$ cat config.mk
export PLATFORM = asap7
export DESIGN_NAME = sc_statemachine_fallcontrol_flat
export DESIGN_NICKNAME = d
export VERILOG_FILES = /design/src/rtl/sc_statemachine_fallcontrol_if.sv /design/src/rtl/sc_statemachine_fallcontrol.sv /design/src/flat_wrapper.sv
export SDC_FILE = /design/constraint.sdc
export NUM_CORES = 1
export LEC_CHECK = 0
export ABC_CLOCK_PERIOD_IN_PS = 810
export BUFFER_PORTS_ARGS = -buffer_cell BUFx2_ASAP7_75t_R
export CAP_MARGIN = 20
export CORE_MARGIN = 2.5
export CORE_UTILIZATION = 40
export CORNER = WC
export DETAILED_ROUTE_END_ITERATION = 8
export PLACE_DENSITY = 0.64
export SYNTH_ARGS = -nofsm -noshare
export SYNTH_HDL_FRONTEND = slang
export SYNTH_SLANG_ARGS = --single-unit
$ cat constraint.sdc
# times in ps, capacitances in fF
create_clock -name SC_STATEMACHINE_FALLCONTROL_CLOCK_50 -period 810 [get_ports SC_STATEMACHINE_FALLCONTROL_CLOCK_50]
set_input_delay 121.5 -clock SC_STATEMACHINE_FALLCONTROL_CLOCK_50 [delete_from_list [all_inputs] [get_ports SC_STATEMACHINE_FALLCONTROL_CLOCK_50]]
set_output_delay 121.5 -clock SC_STATEMACHINE_FALLCONTROL_CLOCK_50 [all_outputs]
set_load 1 [all_outputs]
$ cat src/rtl/sc_statemachine_fallcontrol_if.sv
// Control bundle between the falling-piece sequencer and the LED-matrix datapath:
// tick/move requests and comparator flags in, shift/load/commit pulses and status out.
interface sc_statemachine_fallcontrol_if #(
    parameter int unsigned FALLCONTROL_DATAWIDTH = 8
) ();
    logic                             SC_STATEMACHINE_FALLCONTROL_tick_In;
    logic                             SC_STATEMACHINE_FALLCONTROL_left_In;
    logic                             SC_STATEMACHINE_FALLCONTROL_right_In;
    logic                             SC_STATEMACHINE_FALLCONTROL_leftwall_In;
    logic                             SC_STATEMACHINE_FALLCONTROL_rightwall_In;
    logic                             SC_STATEMACHINE_FALLCONTROL_bottomside_In;
    logic                             SC_STATEMACHINE_FALLCONTROL_topside_In;
    logic                             SC_STATEMACHINE_FALLCONTROL_loadpiece_Out;
    logic                             SC_STATEMACHINE_FALLCONTROL_shiftdown_Out;
    logic                             SC_STATEMACHINE_FALLCONTROL_shiftleft_Out;
    logic                             SC_STATEMACHINE_FALLCONTROL_shiftright_Out;
    logic                             SC_STATEMACHINE_FALLCONTROL_commit_Out;
    logic                             SC_STATEMACHINE_FALLCONTROL_gameover_Out;
    logic [FALLCONTROL_DATAWIDTH-1:0] SC_STATEMACHINE_FALLCONTROL_landed_OutBUS;

    modport master (
        output SC_STATEMACHINE_FALLCONTROL_tick_In,
        output SC_STATEMACHINE_FALLCONTROL_left_In,
        output SC_STATEMACHINE_FALLCONTROL_right_In,
        output SC_STATEMACHINE_FALLCONTROL_leftwall_In,
        output SC_STATEMACHINE_FALLCONTROL_rightwall_In,
        output SC_STATEMACHINE_FALLCONTROL_bottomside_In,
        output SC_STATEMACHINE_FALLCONTROL_topside_In,
        input  SC_STATEMACHINE_FALLCONTROL_loadpiece_Out,
        input  SC_STATEMACHINE_FALLCONTROL_shiftdown_Out,
        input  SC_STATEMACHINE_FALLCONTROL_shiftleft_Out,
        input  SC_STATEMACHINE_FALLCONTROL_shiftright_Out,
        input  SC_STATEMACHINE_FALLCONTROL_commit_Out,
        input  SC_STATEMACHINE_FALLCONTROL_gameover_Out,
        input  SC_STATEMACHINE_FALLCONTROL_landed_OutBUS
    );

    modport slave (
        input  SC_STATEMACHINE_FALLCONTROL_tick_In,
        input  SC_STATEMACHINE_FALLCONTROL_left_In,
        input  SC_STATEMACHINE_FALLCONTROL_right_In,
        input  SC_STATEMACHINE_FALLCONTROL_leftwall_In,
        input  SC_STATEMACHINE_FALLCONTROL_rightwall_In,
        input  SC_STATEMACHINE_FALLCONTROL_bottomside_In,
        input  SC_STATEMACHINE_FALLCONTROL_topside_In,
        output SC_STATEMACHINE_FALLCONTROL_loadpiece_Out,
        output SC_STATEMACHINE_FALLCONTROL_shiftdown_Out,
        output SC_STATEMACHINE_FALLCONTROL_shiftleft_Out,
        output SC_STATEMACHINE_FALLCONTROL_shiftright_Out,
        output SC_STATEMACHINE_FALLCONTROL_commit_Out,
        output SC_STATEMACHINE_FALLCONTROL_gameover_Out,
        output SC_STATEMACHINE_FALLCONTROL_landed_OutBUS
    );
endinterface

$ cat src/rtl/sc_statemachine_fallcontrol.sv
// Falling-piece sequencer: turns gravity ticks and move requests into one-cycle
// load/shift/commit pulses, with a lock delay, landed-piece counter and sticky game-over.
module sc_statemachine_fallcontrol #(
    parameter int unsigned FALLCONTROL_DATAWIDTH = 8,
    parameter int unsigned FALLCONTROL_LOCKTICKS = 2
) (
    input logic                          SC_STATEMACHINE_FALLCONTROL_CLOCK_50,
    input logic                          SC_STATEMACHINE_FALLCONTROL_RESET_InLow,
    sc_statemachine_fallcontrol_if.slave bus_io
);
    localparam int unsigned LockW =
        (FALLCONTROL_LOCKTICKS > 1) ? $clog2(FALLCONTROL_LOCKTICKS) : 1;
    localparam logic [LockW-1:0] LockLast = LockW'(FALLCONTROL_LOCKTICKS - 1);

    typedef enum logic [3:0] {
        StStart,
        StLoad,
        StCheckTop,
        StWait,
        StLeft,
        StRight,
        StDown,
        StCommit,
        StGameOver
    } state_e;

    state_e                           state_q, state_d;
    logic                             tickpend_q, tickpend_d;
    logic [LockW-1:0]                 lockcnt_q, lockcnt_d;
    logic [FALLCONTROL_DATAWIDTH-1:0] landed_q, landed_d;

    logic tick_in, tick_req, move_left, move_right, bottom_in, top_in;

    assign tick_in    = bus_io.SC_STATEMACHINE_FALLCONTROL_tick_In;
    assign bottom_in  = bus_io.SC_STATEMACHINE_FALLCONTROL_bottomside_In;
    assign top_in     = bus_io.SC_STATEMACHINE_FALLCONTROL_topside_In;
    assign tick_req   = tick_in | tickpend_q;
    assign move_left  = bus_io.SC_STATEMACHINE_FALLCONTROL_left_In &
                        ~bus_io.SC_STATEMACHINE_FALLCONTROL_leftwall_In;
    assign move_right = bus_io.SC_STATEMACHINE_FALLCONTROL_right_In &
                        ~bus_io.SC_STATEMACHINE_FALLCONTROL_rightwall_In;

    always_comb begin
        state_d    = state_q;
        // Ticks arriving while busy are remembered and served on the next WAIT cycle.
        tickpend_d = tickpend_q | tick_in;
        lockcnt_d  = lockcnt_q;
        landed_d   = landed_q;
        case (state_q)
            StStart:    state_d = StLoad;
            StLoad:     state_d = StCheckTop;
            StCheckTop: state_d = top_in ? StGameOver : StWait;
            StWait: begin
                if (move_left) begin
                    state_d    = StLeft;
                    tickpend_d = tick_req;
                end else if (move_right) begin
                    state_d    = StRight;
                    tickpend_d = tick_req;
                end else begin
                    tickpend_d = 1'b0;
                    if (tick_req && !bottom_in) begin
                        state_d   = StDown;
                        lockcnt_d = '0;
                    end else if (tick_req && lockcnt_q == LockLast) begin
                        state_d = StCommit;
                    end else if (tick_req) begin
                        lockcnt_d = lockcnt_q + 1'b1;
                    end
                end
            end
            StLeft, StRight, StDown: state_d = StWait;
            StCommit: begin
                state_d   = StLoad;
                lockcnt_d = '0;
                if (landed_q != '1) begin
                    landed_d = landed_q + 1'b1;
                end
            end
            StGameOver: tickpend_d = tickpend_q;
            default:    state_d = StStart;
        endcase
    end

    always_ff @(posedge SC_STATEMACHINE_FALLCONTROL_CLOCK_50 or
                negedge SC_STATEMACHINE_FALLCONTROL_RESET_InLow) begin
        if (!SC_STATEMACHINE_FALLCONTROL_RESET_InLow) begin
            state_q    <= StStart;
            tickpend_q <= 1'b0;
            lockcnt_q  <= '0;
            landed_q   <= '0;
        end else begin
            state_q    <= state_d;
            tickpend_q <= tickpend_d;
            lockcnt_q  <= lockcnt_d;
            landed_q   <= landed_d;
        end
    end

    assign bus_io.SC_STATEMACHINE_FALLCONTROL_loadpiece_Out  = (state_q == StLoad);
    assign bus_io.SC_STATEMACHINE_FALLCONTROL_shiftdown_Out  = (state_q == StDown);
    assign bus_io.SC_STATEMACHINE_FALLCONTROL_shiftleft_Out  = (state_q == StLeft);
    assign bus_io.SC_STATEMACHINE_FALLCONTROL_shiftright_Out = (state_q == StRight);
    assign bus_io.SC_STATEMACHINE_FALLCONTROL_commit_Out     = (state_q == StCommit);
    assign bus_io.SC_STATEMACHINE_FALLCONTROL_gameover_Out   = (state_q == StGameOver);
    assign bus_io.SC_STATEMACHINE_FALLCONTROL_landed_OutBUS  = landed_q;
endmodule
$ cat src/flat_wrapper.sv
// flat-port wrapper written by rule: the top's interface ports become plain ports
module sc_statemachine_fallcontrol_flat 
#(
    parameter int unsigned FALLCONTROL_DATAWIDTH = 8,
    parameter int unsigned FALLCONTROL_LOCKTICKS = 2
)
  (SC_STATEMACHINE_FALLCONTROL_CLOCK_50, SC_STATEMACHINE_FALLCONTROL_RESET_InLow, bus_io_SC_STATEMACHINE_FALLCONTROL_tick_In, bus_io_SC_STATEMACHINE_FALLCONTROL_left_In, bus_io_SC_STATEMACHINE_FALLCONTROL_right_In, bus_io_SC_STATEMACHINE_FALLCONTROL_leftwall_In, bus_io_SC_STATEMACHINE_FALLCONTROL_rightwall_In, bus_io_SC_STATEMACHINE_FALLCONTROL_bottomside_In, bus_io_SC_STATEMACHINE_FALLCONTROL_topside_In, bus_io_SC_STATEMACHINE_FALLCONTROL_loadpiece_Out, bus_io_SC_STATEMACHINE_FALLCONTROL_shiftdown_Out, bus_io_SC_STATEMACHINE_FALLCONTROL_shiftleft_Out, bus_io_SC_STATEMACHINE_FALLCONTROL_shiftright_Out, bus_io_SC_STATEMACHINE_FALLCONTROL_commit_Out, bus_io_SC_STATEMACHINE_FALLCONTROL_gameover_Out, bus_io_SC_STATEMACHINE_FALLCONTROL_landed_OutBUS);
  sc_statemachine_fallcontrol_if #(.FALLCONTROL_DATAWIDTH(FALLCONTROL_DATAWIDTH)) bus_io_i ();
  input logic SC_STATEMACHINE_FALLCONTROL_CLOCK_50;
  input logic SC_STATEMACHINE_FALLCONTROL_RESET_InLow;
  input wire logic [$bits(bus_io_i.SC_STATEMACHINE_FALLCONTROL_tick_In)-1:0] bus_io_SC_STATEMACHINE_FALLCONTROL_tick_In;
  input wire logic [$bits(bus_io_i.SC_STATEMACHINE_FALLCONTROL_left_In)-1:0] bus_io_SC_STATEMACHINE_FALLCONTROL_left_In;
  input wire logic [$bits(bus_io_i.SC_STATEMACHINE_FALLCONTROL_right_In)-1:0] bus_io_SC_STATEMACHINE_FALLCONTROL_right_In;
  input wire logic [$bits(bus_io_i.SC_STATEMACHINE_FALLCONTROL_leftwall_In)-1:0] bus_io_SC_STATEMACHINE_FALLCONTROL_leftwall_In;
  input wire logic [$bits(bus_io_i.SC_STATEMACHINE_FALLCONTROL_rightwall_In)-1:0] bus_io_SC_STATEMACHINE_FALLCONTROL_rightwall_In;
  input wire logic [$bits(bus_io_i.SC_STATEMACHINE_FALLCONTROL_bottomside_In)-1:0] bus_io_SC_STATEMACHINE_FALLCONTROL_bottomside_In;
  input wire logic [$bits(bus_io_i.SC_STATEMACHINE_FALLCONTROL_topside_In)-1:0] bus_io_SC_STATEMACHINE_FALLCONTROL_topside_In;
  output wire logic [$bits(bus_io_i.SC_STATEMACHINE_FALLCONTROL_loadpiece_Out)-1:0] bus_io_SC_STATEMACHINE_FALLCONTROL_loadpiece_Out;
  output wire logic [$bits(bus_io_i.SC_STATEMACHINE_FALLCONTROL_shiftdown_Out)-1:0] bus_io_SC_STATEMACHINE_FALLCONTROL_shiftdown_Out;
  output wire logic [$bits(bus_io_i.SC_STATEMACHINE_FALLCONTROL_shiftleft_Out)-1:0] bus_io_SC_STATEMACHINE_FALLCONTROL_shiftleft_Out;
  output wire logic [$bits(bus_io_i.SC_STATEMACHINE_FALLCONTROL_shiftright_Out)-1:0] bus_io_SC_STATEMACHINE_FALLCONTROL_shiftright_Out;
  output wire logic [$bits(bus_io_i.SC_STATEMACHINE_FALLCONTROL_commit_Out)-1:0] bus_io_SC_STATEMACHINE_FALLCONTROL_commit_Out;
  output wire logic [$bits(bus_io_i.SC_STATEMACHINE_FALLCONTROL_gameover_Out)-1:0] bus_io_SC_STATEMACHINE_FALLCONTROL_gameover_Out;
  output wire logic [$bits(bus_io_i.SC_STATEMACHINE_FALLCONTROL_landed_OutBUS)-1:0] bus_io_SC_STATEMACHINE_FALLCONTROL_landed_OutBUS;
  assign bus_io_i.SC_STATEMACHINE_FALLCONTROL_tick_In = bus_io_SC_STATEMACHINE_FALLCONTROL_tick_In;
  assign bus_io_i.SC_STATEMACHINE_FALLCONTROL_left_In = bus_io_SC_STATEMACHINE_FALLCONTROL_left_In;
  assign bus_io_i.SC_STATEMACHINE_FALLCONTROL_right_In = bus_io_SC_STATEMACHINE_FALLCONTROL_right_In;
  assign bus_io_i.SC_STATEMACHINE_FALLCONTROL_leftwall_In = bus_io_SC_STATEMACHINE_FALLCONTROL_leftwall_In;
  assign bus_io_i.SC_STATEMACHINE_FALLCONTROL_rightwall_In = bus_io_SC_STATEMACHINE_FALLCONTROL_rightwall_In;
  assign bus_io_i.SC_STATEMACHINE_FALLCONTROL_bottomside_In = bus_io_SC_STATEMACHINE_FALLCONTROL_bottomside_In;
  assign bus_io_i.SC_STATEMACHINE_FALLCONTROL_topside_In = bus_io_SC_STATEMACHINE_FALLCONTROL_topside_In;
  assign bus_io_SC_STATEMACHINE_FALLCONTROL_loadpiece_Out = bus_io_i.SC_STATEMACHINE_FALLCONTROL_loadpiece_Out;
  assign bus_io_SC_STATEMACHINE_FALLCONTROL_shiftdown_Out = bus_io_i.SC_STATEMACHINE_FALLCONTROL_shiftdown_Out;
  assign bus_io_SC_STATEMACHINE_FALLCONTROL_shiftleft_Out = bus_io_i.SC_STATEMACHINE_FALLCONTROL_shiftleft_Out;
  assign bus_io_SC_STATEMACHINE_FALLCONTROL_shiftright_Out = bus_io_i.SC_STATEMACHINE_FALLCONTROL_shiftright_Out;
  assign bus_io_SC_STATEMACHINE_FALLCONTROL_commit_Out = bus_io_i.SC_STATEMACHINE_FALLCONTROL_commit_Out;
  assign bus_io_SC_STATEMACHINE_FALLCONTROL_gameover_Out = bus_io_i.SC_STATEMACHINE_FALLCONTROL_gameover_Out;
  assign bus_io_SC_STATEMACHINE_FALLCONTROL_landed_OutBUS = bus_io_i.SC_STATEMACHINE_FALLCONTROL_landed_OutBUS;
  sc_statemachine_fallcontrol #(.FALLCONTROL_DATAWIDTH(FALLCONTROL_DATAWIDTH), .FALLCONTROL_LOCKTICKS(FALLCONTROL_LOCKTICKS)) u_core (.SC_STATEMACHINE_FALLCONTROL_CLOCK_50(SC_STATEMACHINE_FALLCONTROL_CLOCK_50), .SC_STATEMACHINE_FALLCONTROL_RESET_InLow(SC_STATEMACHINE_FALLCONTROL_RESET_InLow), .bus_io(bus_io_i));
endmodule
* Word-level counts from Yosys, hierarchy flattened
Cells that the tools add are included. W data, S select, Z words.
Word-level totals: flip-flop bits (word level) 14, input port bits 9, output and inout bits 14, word-level logic and storage cells 51
Cells by class: add/sub/neg operators 2, equality and inequality tests 14, muxes and demuxes 15, bitwise gates (word level) 6, reductions and logical operators 10
Operators by type and width (count):
- $pmux W4 S6 | 1
- $mux W4 | 5
- $eq A4 B3 Y1 const B | 4
- $add A8 B1 Y8 const B | 1
- $eq A4 B2 Y1 const B | 2
- $ne A8 B8 Y1 const B | 1
- $mux W1 | 7
- $ne A5 B1 Y1 const B | 1
- $reduce_and A5 Y1 | 1
- $eq A4 B1 Y1 const B | 1
- $eq A4 B4 Y1 const B | 1
- $logic_not A4 Y1 | 1
- $ne A2 B2 Y1 const B | 2
- $pmux W1 S2 | 2
- $reduce_and A2 Y1 | 2
- $ne A3 B1 Y1 const B | 1
- $ne A3 B2 Y1 const B | 1
- $not A1 Y1 | 3
- $reduce_or A3 Y1 | 1
- $and A1 B1 Y1 | 2
- $logic_and A1 B1 Y1 | 2
- $reduce_bool A2 Y1 | 1
- $reduce_or A2 Y1 | 1
- $add A1 B1 Y1 const B | 1
- 2 further kinds | 2

* Longest topological paths before layout
Gate-level depths: netlist (run 1).
depth in word-level cells 7, mapped depth 5, depth with buffers taken out 4

* Least setup slack after synthesis (run 1)
Ideal clock, no wire load.
kind reg2reg, start register u_core.state_q[3], end register u_core.landed_q[6], in the netlist u_core.bus_io.SC_STATEMACHINE_FALLCONTROL_landed_OutBUS[6], setup time 37.7 ps, data arrival time 332.8 ps, data required time 772.3 ps, slack 439.5 ps, cell stages (with the launch flop) 6, buffers on the path 1, period minus slack after synthesis 370.5 ps, cell sequence DFFASRHQNx1 > INVx2 > OR4x1 > BUFx6f > OR5x1 > XNOR2x1
On the way: longest elaborated chain between the ends 2
Ends and longest elaborated chain:
- from (decl) | RTL line sc_statemachine_fallcontrol.sv:27 | state_e state_q, state_d;
- from (signal assigned) | RTL line sc_statemachine_fallcontrol.sv:88 | state_q <= StStart;
- from (signal assigned) | RTL line sc_statemachine_fallcontrol.sv:93 | state_q <= state_d;
- $eq A4 B3 Y1 | RTL line sc_statemachine_fallcontrol.sv:49 | case (state_q)
- $reduce_and A2 Y1 (no line)
- to (signal assigned) | RTL line sc_statemachine_fallcontrol.sv:96 | landed_q <= landed_d;
- to (decl) | RTL line sc_statemachine_fallcontrol.sv:30 | logic [FALLCONTROL_DATAWIDTH-1:0] landed_q, landed_d;
No other way between the ends. A chain may end at the register's enable or synchronous reset.

* Worst setup path in the final report (run 1)
start register u_core.state_q[3], end output port bus_io_SC_STATEMACHINE_FALLCONTROL_commit_Out
On the way: longest elaborated chain between the ends 1
Ends and longest elaborated chain:
- $eq A4 B3 Y1 | RTL line sc_statemachine_fallcontrol.sv:104 | assign bus_io.SC_STATEMACHINE_FALLCONTROL_commit_Out = (state_q == StCommit);
- to (decl) | RTL line flat_wrapper.sv:22 | output wire logic [$bits(bus_io_i.SC_STATEMACHINE_FALLCONTROL_commit_Out)-1:0] bus_io_SC_STATEMACHINE_FALLCONT ...
No other way between the ends.

==> results of run 1 <==
-- through the flow --
step | instance area (sq um) | hold slack [ps] | worst slack, ps | util, % | instances
after floorplan | 12.5 | 93.3 | 440 | - | 98
after global placement | 14.8 | 107 | 391 | 53.5 | 154
after detailed placement | 14.8 | 108 | 390 | 53.5 | 154
after CTS | 15.0 | 61.6 | 316 | 54.3 | 157
after global routing | 15.0 | 59.4 | 301 | 54.3 | 157
final | 15.0 | 60.9 | 318 | 54.3 | 157
-- state kept, by name (all words and copies together) (netlist names) --
name                                                     cells
u_core.tickpend_q                                            1
u_core.lockcnt_q                                             1
u_core.state_q                                               4
u_core.bus_io.SC_STATEMACHINE_FALLCONTROL_landed_OutBUS      8
-- path summary, 6_finish.rpt --
path,depth (start not counted),end,slack (ps)
setup / recovery,4,bus_io_SC_STATEMACHINE_FALLCONTROL_commit_Out,318
max in group asynchronous,1,u_core.tickpend_q,719
hold / removal,1,async pin,61
min in group SC_STATEMACHINE_FALLCONTROL_CLOCK_50,2,u_core.state_q[3],95
hold reg to reg,2,flip-flop,107
setup reg to reg,4,flip-flop,417
-- worst max-delay path, stage by stage (launching register included) --
cell and delay, ps:
DFFASRHQNx1 127, INVx2 30, OR4x1 93, INVx1 25, BUFx2 33
-- synthesized netlist by cell type (2+ instances only) --
master	instances
INVx1	17
DFFASRHQNx1	14
AO21x1	5
AND4x2	4
NAND2x1	4
XNOR2x1	4
AND2x2	3
AND4x1	3
NOR2x1	3
OA21x2	3
OR4x1	3
BUFx2	2
BUFx6f	2
OAI21x1	2
OR5x1	2
-- metal layers --
metal / up-vias / wire [microns] / share of wire [%]
M1: 333 / - / -
M2: 467 / 77 / 34
M3: 43 / 115 / 50
M4: 19 / 18 / 7.9
M5: 0 / 16 / 7.0
M6: 0 / 0 / 0
M7: - / 0 / 0
-- kinds of logic after synthesis --
family / count (synthesis) / share of synthesized area [%]
AND/OR/NAND/NOR: 28 / 24.2
buffers and inverters: 22 / 10.4
AO/OA/AOI/OAI: 15 / 13.5
flip-flops: 14 / 44.3
XOR/XNOR: 5 / 7.19
other: 1 / 0.365
-- placed cells by master (no fill, tap or decap) --
cell / Yosys / routed
BUFx2: 2 / 25
INVx1: 17 / 17
DFFASRHQNx1: 14 / 14
TIEHIx1: 1 / 14
AO21x1: 5 / 5
AND4x2: 4 / 4
XNOR2x1: 4 / 4
NAND2x1: 4 / 4
NOR2x1: 3 / 3
AND4x1: 3 / 3
OR4x1: 3 / 3
OA21x2: 3 / 3
AND2x2: 3 / 3
OR5x1: 2 / 2
OAI21x1: 2 / 2
AND3x1: 1 / 1
INVx2: 1 / 1
OR4x2: 1 / 1
NOR3x1: 1 / 1
OR3x1: 1 / 1
XNOR2x2: 1 / 1
AOI22x1: 1 / 1
OR3x2: 1 / 1
NAND3x1: 1 / 1
AO221x1: 1 / 1
AO32x1: 1 / 1
OA211x2: 1 / 1
AOI21x1: 1 / 1
-- area by class of cell --
| class | instances | area, sq um |
|---|---|---|
| tie | 14 | 0.612 |
| clock buffer | 3 | 0.219 |
| inverter | 18 | 0.802 |
| multi-input combinational | 48 | 5.38 |
| timing repair buffer | 22 | 1.60 |
| fill | 159 | 12.7 |
| sequential | 14 | 5.31 |
| tap | 38 | 1.11 |
-- power groups by stage --
stage / Combinational [mW] / Clock [mW] / Sequential [mW]
6_report: 0.0267 / 0.00761 / 0.0266
5_1_grt: 0.0285 / 0.00835 / 0.0272
2_1_floorplan: 0.0239 / 0 / 0.0255
4_1_cts: 0.0271 / 0.00776 / 0.0266
3_5_place_dp: 0.0269 / 0 / 0.0270
3_3_place_gp: 0.0269 / 0 / 0.0268
==> metrics.md, run 1 <==
| Metric | Value |
|---|---|
| Crit end category | output port |
| Gpl congestion | 0.468 |
| Seq cells post-synth | 14 |
| Sequential-to-total area share from yosys stat | roughly 44% |
| Via-to-Cell Ratio | 5.49 |
| Post-synth ARST share | 100% |
| Layout area overhead | 25.6% |
| Horiz. Die Dim | approximately 10 microns |
| Mapped Cells | 85 |
| Net Sw Frac | between 30% and 40% |
| Top FF cell, synth | DFFASRHQNx1 |
| Core ar. | between 20 and 30 sq um |
| Tmin final | about 500 ps |
| DP HPWL | a little under 200 microns |
| Congestion Overflow GR | 0 |
| Post_cts resized | 0 |
| Max Cap Viol | 0 |
| Number of remaining DRC errors | 0 |
| Fin nets | 130 |
| Pin count of the biggest net entering global routing | 15 |
| FF-to-FF Start | u_core.state_q[3] |
| Worst Clk Skew | approximately 5 ps |
| Comb pwr share | a little over two fifths |
| Fin. max-slew vios | 0 |
| Clk pwr share | roughly an eighth |
| Power per standard cell area | 4050 nW/um^2 |
| LEAKAGE | ~140 nW |
| GRT Util Overall | roughly 2.7% |
| Syn Area/Cell | about 0.14 sq um |
| DRT Pass-1 Iters | 3 |
| I/O pins | 23 |
| Worst-path fanout max | 9 |
| # hold bufs at CTS | 0 |
| Post-synth top area share | 44.3% |
| Cell Rows | 19 |
| YS warnings | 1 |
| Die height | 10.5 microns |
| Worst hold path class | in -> async |
| Clk slew on worst S/H paths | between 30 and 40 ps |
| Synth area leader | DFFASRHQNx1 |
| TritonCTS Buffers | 3 |
| Mapped cell area | about 12 sq um |
| Final Power | approximately 0.06 mW |
| CTS sink cnt | 14 |
| WL/cell | ~1.5 microns |
| Routing usage on M3 | roughly 5.2% |
| Initial Util | ~43% |
| Worst Setup SP | u_core.state_q[3] |
| Period utilisation layout | 60.7% |
| Layout cell share with drive strength beyond 1 | between 30% and 40% |
| Final hold vios | 0 |
| Setup Fix Bufs, Post-CTS | 0 |
| H-Tree Depth | 1 |
| Total negative slack | 0 ps |
| TritonCTS clock tree | built |
| Required @ worst endpoint | ~690 ps |
| Finish-stage setup viols | 0 |
| Flop pwr share | about 44% |
| Detail Route Antenna Nets | 0 |
| Yosys cell types | 29 |
| GR Util M2 | approximately 5.1% |
| Latest clock arrival within the worst-skew pair | just over 60 ps |
| Port buffer count | 22 |
| Status | finished clean |
| Max Root-Sink Buffers | 2 |
| Synth area leaders | DFFASRHQNx1 44%, INVx1 6.2%, XNOR2x1 5.8% |
| # diodes | 0 |
| Worst Setup Start Kind | flip-flop |
| First-pass GRT wire length | ~380 microns |
| Final WL | 228 microns |
| Worst Path Arrival | around 370 ps |
| Grt M4 use | roughly 1.6% |
| WS Path Type | reg -> out |
| Max Clock Freq | 2.03 GHz |
| Vias in the first global route | between 700 and 800 |
| Root Buffer | BUFx2 |
| Sw Pwr | roughly 0.024 mW |
| P_int | 0.0371 mW |
| Worst-Margin Slew | about 110 ps |
| IR Drop Worst-Case VDD | between 2000 and 2500 uV |
| Via count of the routed design | 862 |
| GRT Max-Usage Layer | M3 |
| Die area | between 100 and 150 sq um |
| Slew headroom | 66.2% |
| Initial DRC Count | 14 |
| RSZ-0062 raised after global routing | false |
Power figures use the tool's default switching activity.
==> run 2: changes to the inputs <==
Settings changed: ABC_CLOCK_PERIOD_IN_PS 810 to 405, PLACE_DENSITY 0.64 to 0.66.
Clock period 810 ps to 405 ps, I/O delays scaled along.
==> run 2 against run 1 <==
Against the previous run:
- die area did not move
- via count rose by 4.4%
- count of clock-buffer cells in the layout rose by 1
- critical path type unchanged
- clock skew fell by 0.23 ps
- sequential power rose by 74%
- sequential share of layout area fell by 1.6 points
- sequential cell count did not move
- worst hold slack got worse by 40 ps
==> metrics.md, run 2 (synthesis results as in run 1) <==
| Metric | Value |
|---|---|
| Status | finished clean |
| Root Buffer | BUFx2 |
| TritonCTS clock tree | built |
| Period utilisation layout | 95.8% |
| Worst-path fanout max | 9 (unchanged) |
| WS Path Type | reg -> out |
| LEAKAGE | 156 nW (+7.5%) |
| Slew headroom | 70.3% (+4.0 points) |
| Clk pwr share | 16.7% (+4.2 points) |
| Required @ worst endpoint | 344 ps (-344 ps) |
| Worst Setup Start Kind | flip-flop |
| H-Tree Depth | 1 (unchanged) |
| Highest-count cells in the layout ignoring fill and taps | 32 x BUFx2, 17 x INVx1, 14 x DFFASRHQNx1, 14 x TIEHIx1, 5 x AO21x1 |
| Die area | 110 sq um (unchanged) |
| Max FFs per register | 8 (unchanged) |
| P_int | 0.0856 mW (+130%) |
| Final WS setup | 16.9 ps (-302 ps) |
| Final WL | 242 microns (+6.1%) |
| Pin count of the biggest net entering global routing | 15 (unchanged) |
| Cell Rows | 19 (unchanged) |
| Layout cell share with drive strength beyond 1 | 38.6% (+5.0 points) |
| Final Hold Slack | 21.2 ps (-39.7 ps) |
| Crit end category | output port |
| GRT Util Overall | 2.76% (+0.075 points) |
| DRT Pass-1 Iters | 2 (-1) |
| Detail Route Antenna Nets | 0 (unchanged) |
| Max Cap Viol | 0 (unchanged) |
| Latest clock arrival within the worst-skew pair | 62 ps (+2 ps) |
| Worst-Margin Slew | 95.1 ps (-12.9 ps) |
| Comb pwr share | 49.2% (+5.4 points) |
| Tmin final | slightly below 400 ps |
| Fin. max-slew vios | 0 (unchanged) |
| Congestion Overflow GR | 0 (unchanged) |
| Flop pwr share | 34.1% (-9.6 points) |
| DP Cell Count | 158 (+2.6%) |
| Final Power | 0.136 mW (+120%) |
| Die height | 10.5 microns (unchanged) |
| Power per standard cell area | 8630 nW/um^2 (+110%) |
| Via-to-Cell Ratio | 5.45 (-0.65%) |
| Max Root-Sink Buffers | 2 (unchanged) |
| DP HPWL | 200 microns (+3.0%) |
| Vias in the first global route | 871 (+10%) |
| First-pass GRT wire length | 388 microns (+2.1%) |
| Port buffer count | 22 (unchanged) |
| Place WS | 34.5 ps (-355 ps) |
| Net Sw Frac | 36.8% (-2.0 points) |
| Sw Pwr | 0.0500 mW (+110%) |
| Number of remaining DRC errors | 0 (unchanged) |
| Horiz. Die Dim | 10.5 microns (unchanged) |
| Layout area overhead | 31.4% |
| Via count of the routed design | 900 (+4.4%) |
| RSZ-0062 raised after global routing | false |
| Total negative slack | 0 ps (unchanged) |
| Clk slew on worst S/H paths | 40 ps (+3 ps) |
| WL/cell | 1.47 microns (+0.99%) |
| Max Clock Freq | between 2 and 3 GHz |
| Core ar. | 27.7 sq um (unchanged) |
| Fin nets | 137 (+5.4%) |
| Initial Util | 43.2% (unchanged) |
| TritonCTS Buffers | 3 (unchanged) |
| IR Drop Worst-Case VDD | 4260 uV (+100%) |
| Worst hold path class | in -> async |
| CTS sink cnt | 14 (unchanged) |
| Worst Path Arrival | 327 ps (-43 ps) |
| Finish-stage setup viols | 0 (unchanged) |
| Most common cell after layout, fill and taps aside | BUFx2 |
| Worst Clk Skew | 4.72 ps (-0.226 ps) |
| Gpl congestion | 0.448 (-4.3%) |
| Final hold vios | 0 (unchanged) |
| Finished Layout Cells | 165 (+5.1%) |
| I/O pins | 23 (unchanged) |
| # diodes | 0 (unchanged) |
| Initial DRC Count | 23 (+9) |
run 2: cell types whose count changed in the layout (fill, tap and decap cells not counted), sizes merged:
cell	change
BUF	+8
run 2: through the flow:
stage               util (%)  cell area, sq um
floorplan                  -              12.5
global placement        54.5              15.1
detailed placement      54.5              15.1
CTS                     56.8              15.7
global route            56.8              15.7
finish                  56.8              15.7
run 2: layout make-up:
cell class	instances	area (sq um)
Clock buffer	4	0.394
Fill cell	155	12.0
Inverter	18	0.802
Multi-Input combinational cell	48	5.39
Sequential cell	14	5.31
Tap cell	38	1.11
Tie cell	14	0.612
Timing Repair Buffer	29	2.11
run 2: final timing paths:
check                                                                                       from  cells past startpoint                                            end  slack [ps]
min reg2reg                                                                    u_core.state_q[3]                      2                              u_core.state_q[1]         104
max reg2reg                                                                            flip-flop                      4                                      flip-flop          37
min                                                      SC_STATEMACHINE_FALLCONTROL_RESET_InLow                      2                                      async pin          21
max in group asynchronous                                SC_STATEMACHINE_FALLCONTROL_RESET_InLow                      2                                      async pin         353
min in group SC_STATEMACHINE_FALLCONTROL_CLOCK_50  bus_io_SC_STATEMACHINE_FALLCONTROL_topside_In                      2                              u_core.state_q[3]          28
max                                                                            u_core.state_q[1]                      3  bus_io_SC_STATEMACHINE_FALLCONTROL_commit_Out          17
run 2: power by group through the flow:
stage	Combinational, mW	Clock (mW)	Sequential (mW)
after floorplan	0.0477	0	0.0510
final	0.0668	0.0227	0.0463
after global routing	0.0715	0.0243	0.0470
after detailed placement	0.0639	0	0.0480
after global placement	0.0634	0	0.0478
after CTS	0.0678	0.0231	0.0463
run 2: routing by layer:
layer / up-vias / GRT usage [%] / wire (microns)
M3: 50 / 5.66 / 123
M7: - / 0 / 0
M4: 26 / 1.05 / 16
M5: 0 / 2.06 / 28
M1: 348 / - / -
M2: 476 / 4.75 / 73
M6: 0 / 0 / 0
run 2: worst max-delay path: stages, from the launching register on:
cell,delay [ps]
DFFASRHQNx1,113
OR4x2,99
INVx1,21
BUFx2,31
run 2: what timing repair did:
action	4_1_cts	5_1_grt
gates resized for setup	1	0
endpoints found under the hold margin	14	0
hold buffers	1	0
setup endpoints to repair	1	0
setup buffers	2	0
==> run 3: changes to the inputs <==
Settings changed: PLACE_DENSITY 0.66 to unset, PLACE_DENSITY_LB_ADDON set to 0.1.
==> run 3 against run 2 <==
Against the previous run:
- sequential cell count stayed put
- first-iteration DRC count down 43%
- clock skew rose by 1.3 ps
- highest routed layer unchanged
==> metrics.md, run 3 (synthesis results as in run 1) <==
| Metric | Value |
|---|---|
| Latest clock arrival within the worst-skew pair | 61 ps (about the same) |
| Final WL | 235 microns (-2.9%) |
| Status | finished clean |
| Net Sw Frac | 36.6% (-0.23 points) |
| Initial Util | 43.2% (unchanged) |
| WS Path Type | reg -> out |
| Place WS | 46.6 ps (+12.1 ps) |
| Max Root-Sink Buffers | 2 (unchanged) |
| Tmin final | 384 ps (-3.83 ps) |
| Via-to-Cell Ratio | 5.15 (-5.7%) |
| LEAKAGE | 155 nW (-0.60%) |
| Layout cell share with drive strength beyond 1 | 38.1% (-0.49 points) |
| Port buffer count | 22 (unchanged) |
| Initial DRC Count | 13 (-43%) |
| Final hold vios | 0 (unchanged) |
| Max Cap Viol | 0 (unchanged) |
| DRT Pass-1 Iters | 2 (unchanged) |
| Sw Pwr | 0.0490 mW (-2.0%) |
| CTS sink cnt | 14 (unchanged) |
| Root Buffer | BUFx2 |
| Flop pwr share | 34.2% (about the same) |
| Clk slew on worst S/H paths | 39 ps (about the same) |
| Number of remaining DRC errors | 0 (unchanged) |
| Worst-Margin Slew | 93.0 ps (-2.11 ps) |
| Worst hold path class | in -> async |
| Die height | 10.5 microns (unchanged) |
| Pin count of the biggest net entering global routing | 15 (unchanged) |
| Finish-stage setup viols | 0 (unchanged) |
| Family with the most delay on the worst path | buffers and inverters |
| IR Drop Worst-Case VDD | 5180 uV (+22%) |
| Gpl congestion | 0.448 (about the same) |
| Worst Setup Start Kind | flip-flop |
| # diodes | 0 (unchanged) |
| Comb pwr share | 49.4% (+0.2 points) |
| Final Hold Slack | 22.5 ps (+1.30 ps) |
| Slew headroom | 70.9% (+0.66 points) |
| Cell Chain, Critical Path | BUFx2 > INVx1 > AND4x2 > BUFx2 |
| Fin nets | 136 (-0.73%) |
| Crit end category | output port |
| Congestion Overflow GR | 0 (unchanged) |
| GRT Util Overall | 2.65% (-0.11 points) |
| Detail Route Antenna Nets | 0 (unchanged) |
| Clk pwr share | 16.4% (-0.3 points) |
| RSZ-0062 raised after global routing | false |
| I/O pins | 23 (unchanged) |
| TritonCTS clock tree | built |
| Core ar. | 27.7 sq um (unchanged) |
| Worst-path fanout max | 7 (-2) |
| Vias in the first global route | 803 (-7.8%) |
| CP bufs+invs | 3 (+1) |
| P_int | 0.0847 mW (-1.0%) |
| Layout area overhead | 30.8% |
| Most Frequent Cell on Critical Path | BUFx2 |
| Die area | 110 sq um (unchanged) |
| Period utilisation layout | 94.9% (-0.95 points) |
| Required @ worst endpoint | 344 ps (about the same) |
| Worst Path Arrival | 324 ps (-4 ps) |
| Cell Rows | 19 (unchanged) |
| Fin. max-slew vios | 0 (unchanged) |
| CP max-delay cell | DFFASRHQNx1 |
| Total negative slack | 0 ps (unchanged) |
| Most common cell after layout, fill and taps aside | BUFx2 |
| H-Tree Depth | 1 (unchanged) |
| Worst Clk Skew | 6.05 ps (+1.32 ps) |
| Final WS setup | 20.7 ps (+3.83 ps) |
| Max Clock Freq | 2.60 GHz (+1.0%) |
| DP HPWL | 202 microns (+1.1%) |
| Horiz. Die Dim | 10.5 microns (unchanged) |
| WL/cell | 1.43 microns (-2.3%) |
| TritonCTS Buffers | 3 (unchanged) |
| Via count of the routed design | 844 (-6.2%) |
| Power per standard cell area | 8550 nW/um^2 (-0.94%) |
| Highest-count cells in the layout ignoring fill and taps | 31 x BUFx2, 17 x INVx1, 14 x DFFASRHQNx1, 14 x TIEHIx1, 5 x AO21x1 |
| Finished Layout Cells | 164 (-0.61%) |
| Max FFs per register | 8 (unchanged) |
| DP Cell Count | 159 (+0.63%) |
| First-pass GRT wire length | 380 microns (-2.1%) |
| Largest stage delay, worst path | 98 ps (-16 ps) |
| Fill count | 171 (+10%) |
## run 3: path summary, 6_finish.rpt
path                                                                                            end  cells after the start                                          start  slack (ps)
min in group SC_STATEMACHINE_FALLCONTROL_CLOCK_50                                 u_core.state_q[3]                      2  bus_io_SC_STATEMACHINE_FALLCONTROL_topside_In          32
min                                                                                       async pin                      2        SC_STATEMACHINE_FALLCONTROL_RESET_InLow          23
max in group asynchronous                                                                 async pin                      2        SC_STATEMACHINE_FALLCONTROL_RESET_InLow         350
min reg2reg                                                                       u_core.state_q[1]                      2                              u_core.state_q[3]         105
max                                                bus_io_SC_STATEMACHINE_FALLCONTROL_loadpiece_Out                      4                              u_core.state_q[0]          21
max reg2reg                                                                               flip-flop                      4                                      flip-flop          37
## run 3: stage by stage
stage	utilization, %	area (sq um)	total power, mW
after floorplan	-	12.5	0.0987
after global placement	54.8	15.2	0.113
after detailed placement	54.8	15.2	0.113
after CTS	56.5	15.6	0.135
after global routing	56.5	15.7	0.140
final	56.5	15.7	0.134
## run 3: metal layers
layer / global-route usage (%) / wire length (microns) / share of wire, %
M2: 5.11 / 82 / 35
M3: 4.97 / 109 / 46
M4: 1.71 / 23 / 9.8
M5: 1.25 / 20 / 8.5
M6: 0 / 0 / 0
M7: 0 / 0 / 0
## run 3: cell type report
cell class	instances	area (sq um)	share of cell area [%]
multi-input combinational	48	5.39	34.5
sequential	14	5.31	33.9
timing repair buffer	28	2.04	13.0
tap	38	1.11	7.08
inverter	18	0.802	5.12
tie	14	0.612	3.91
clock buffer	4	0.394	2.51
## run 3: repair_timing
action	4_1_cts	5_1_grt
resized for setup	0	1
endpoints found under the setup margin	0	1
hold endpoints to repair	8	0
setup buffers	0	0
hold buffers	1	0
## run 3: power by group through the flow
| stage | logic [mW] | clock network, mW | registers [mW] |
|---|---|---|---|
| global route | 0.0703 | 0.0233 | 0.0465 |
| detailed placement | 0.0667 | 0 | 0.0467 |
| CTS | 0.0670 | 0.0222 | 0.0459 |
| finish | 0.0662 | 0.0219 | 0.0458 |
| floorplan | 0.0477 | 0 | 0.0510 |
| global placement | 0.0663 | 0 | 0.0463 |
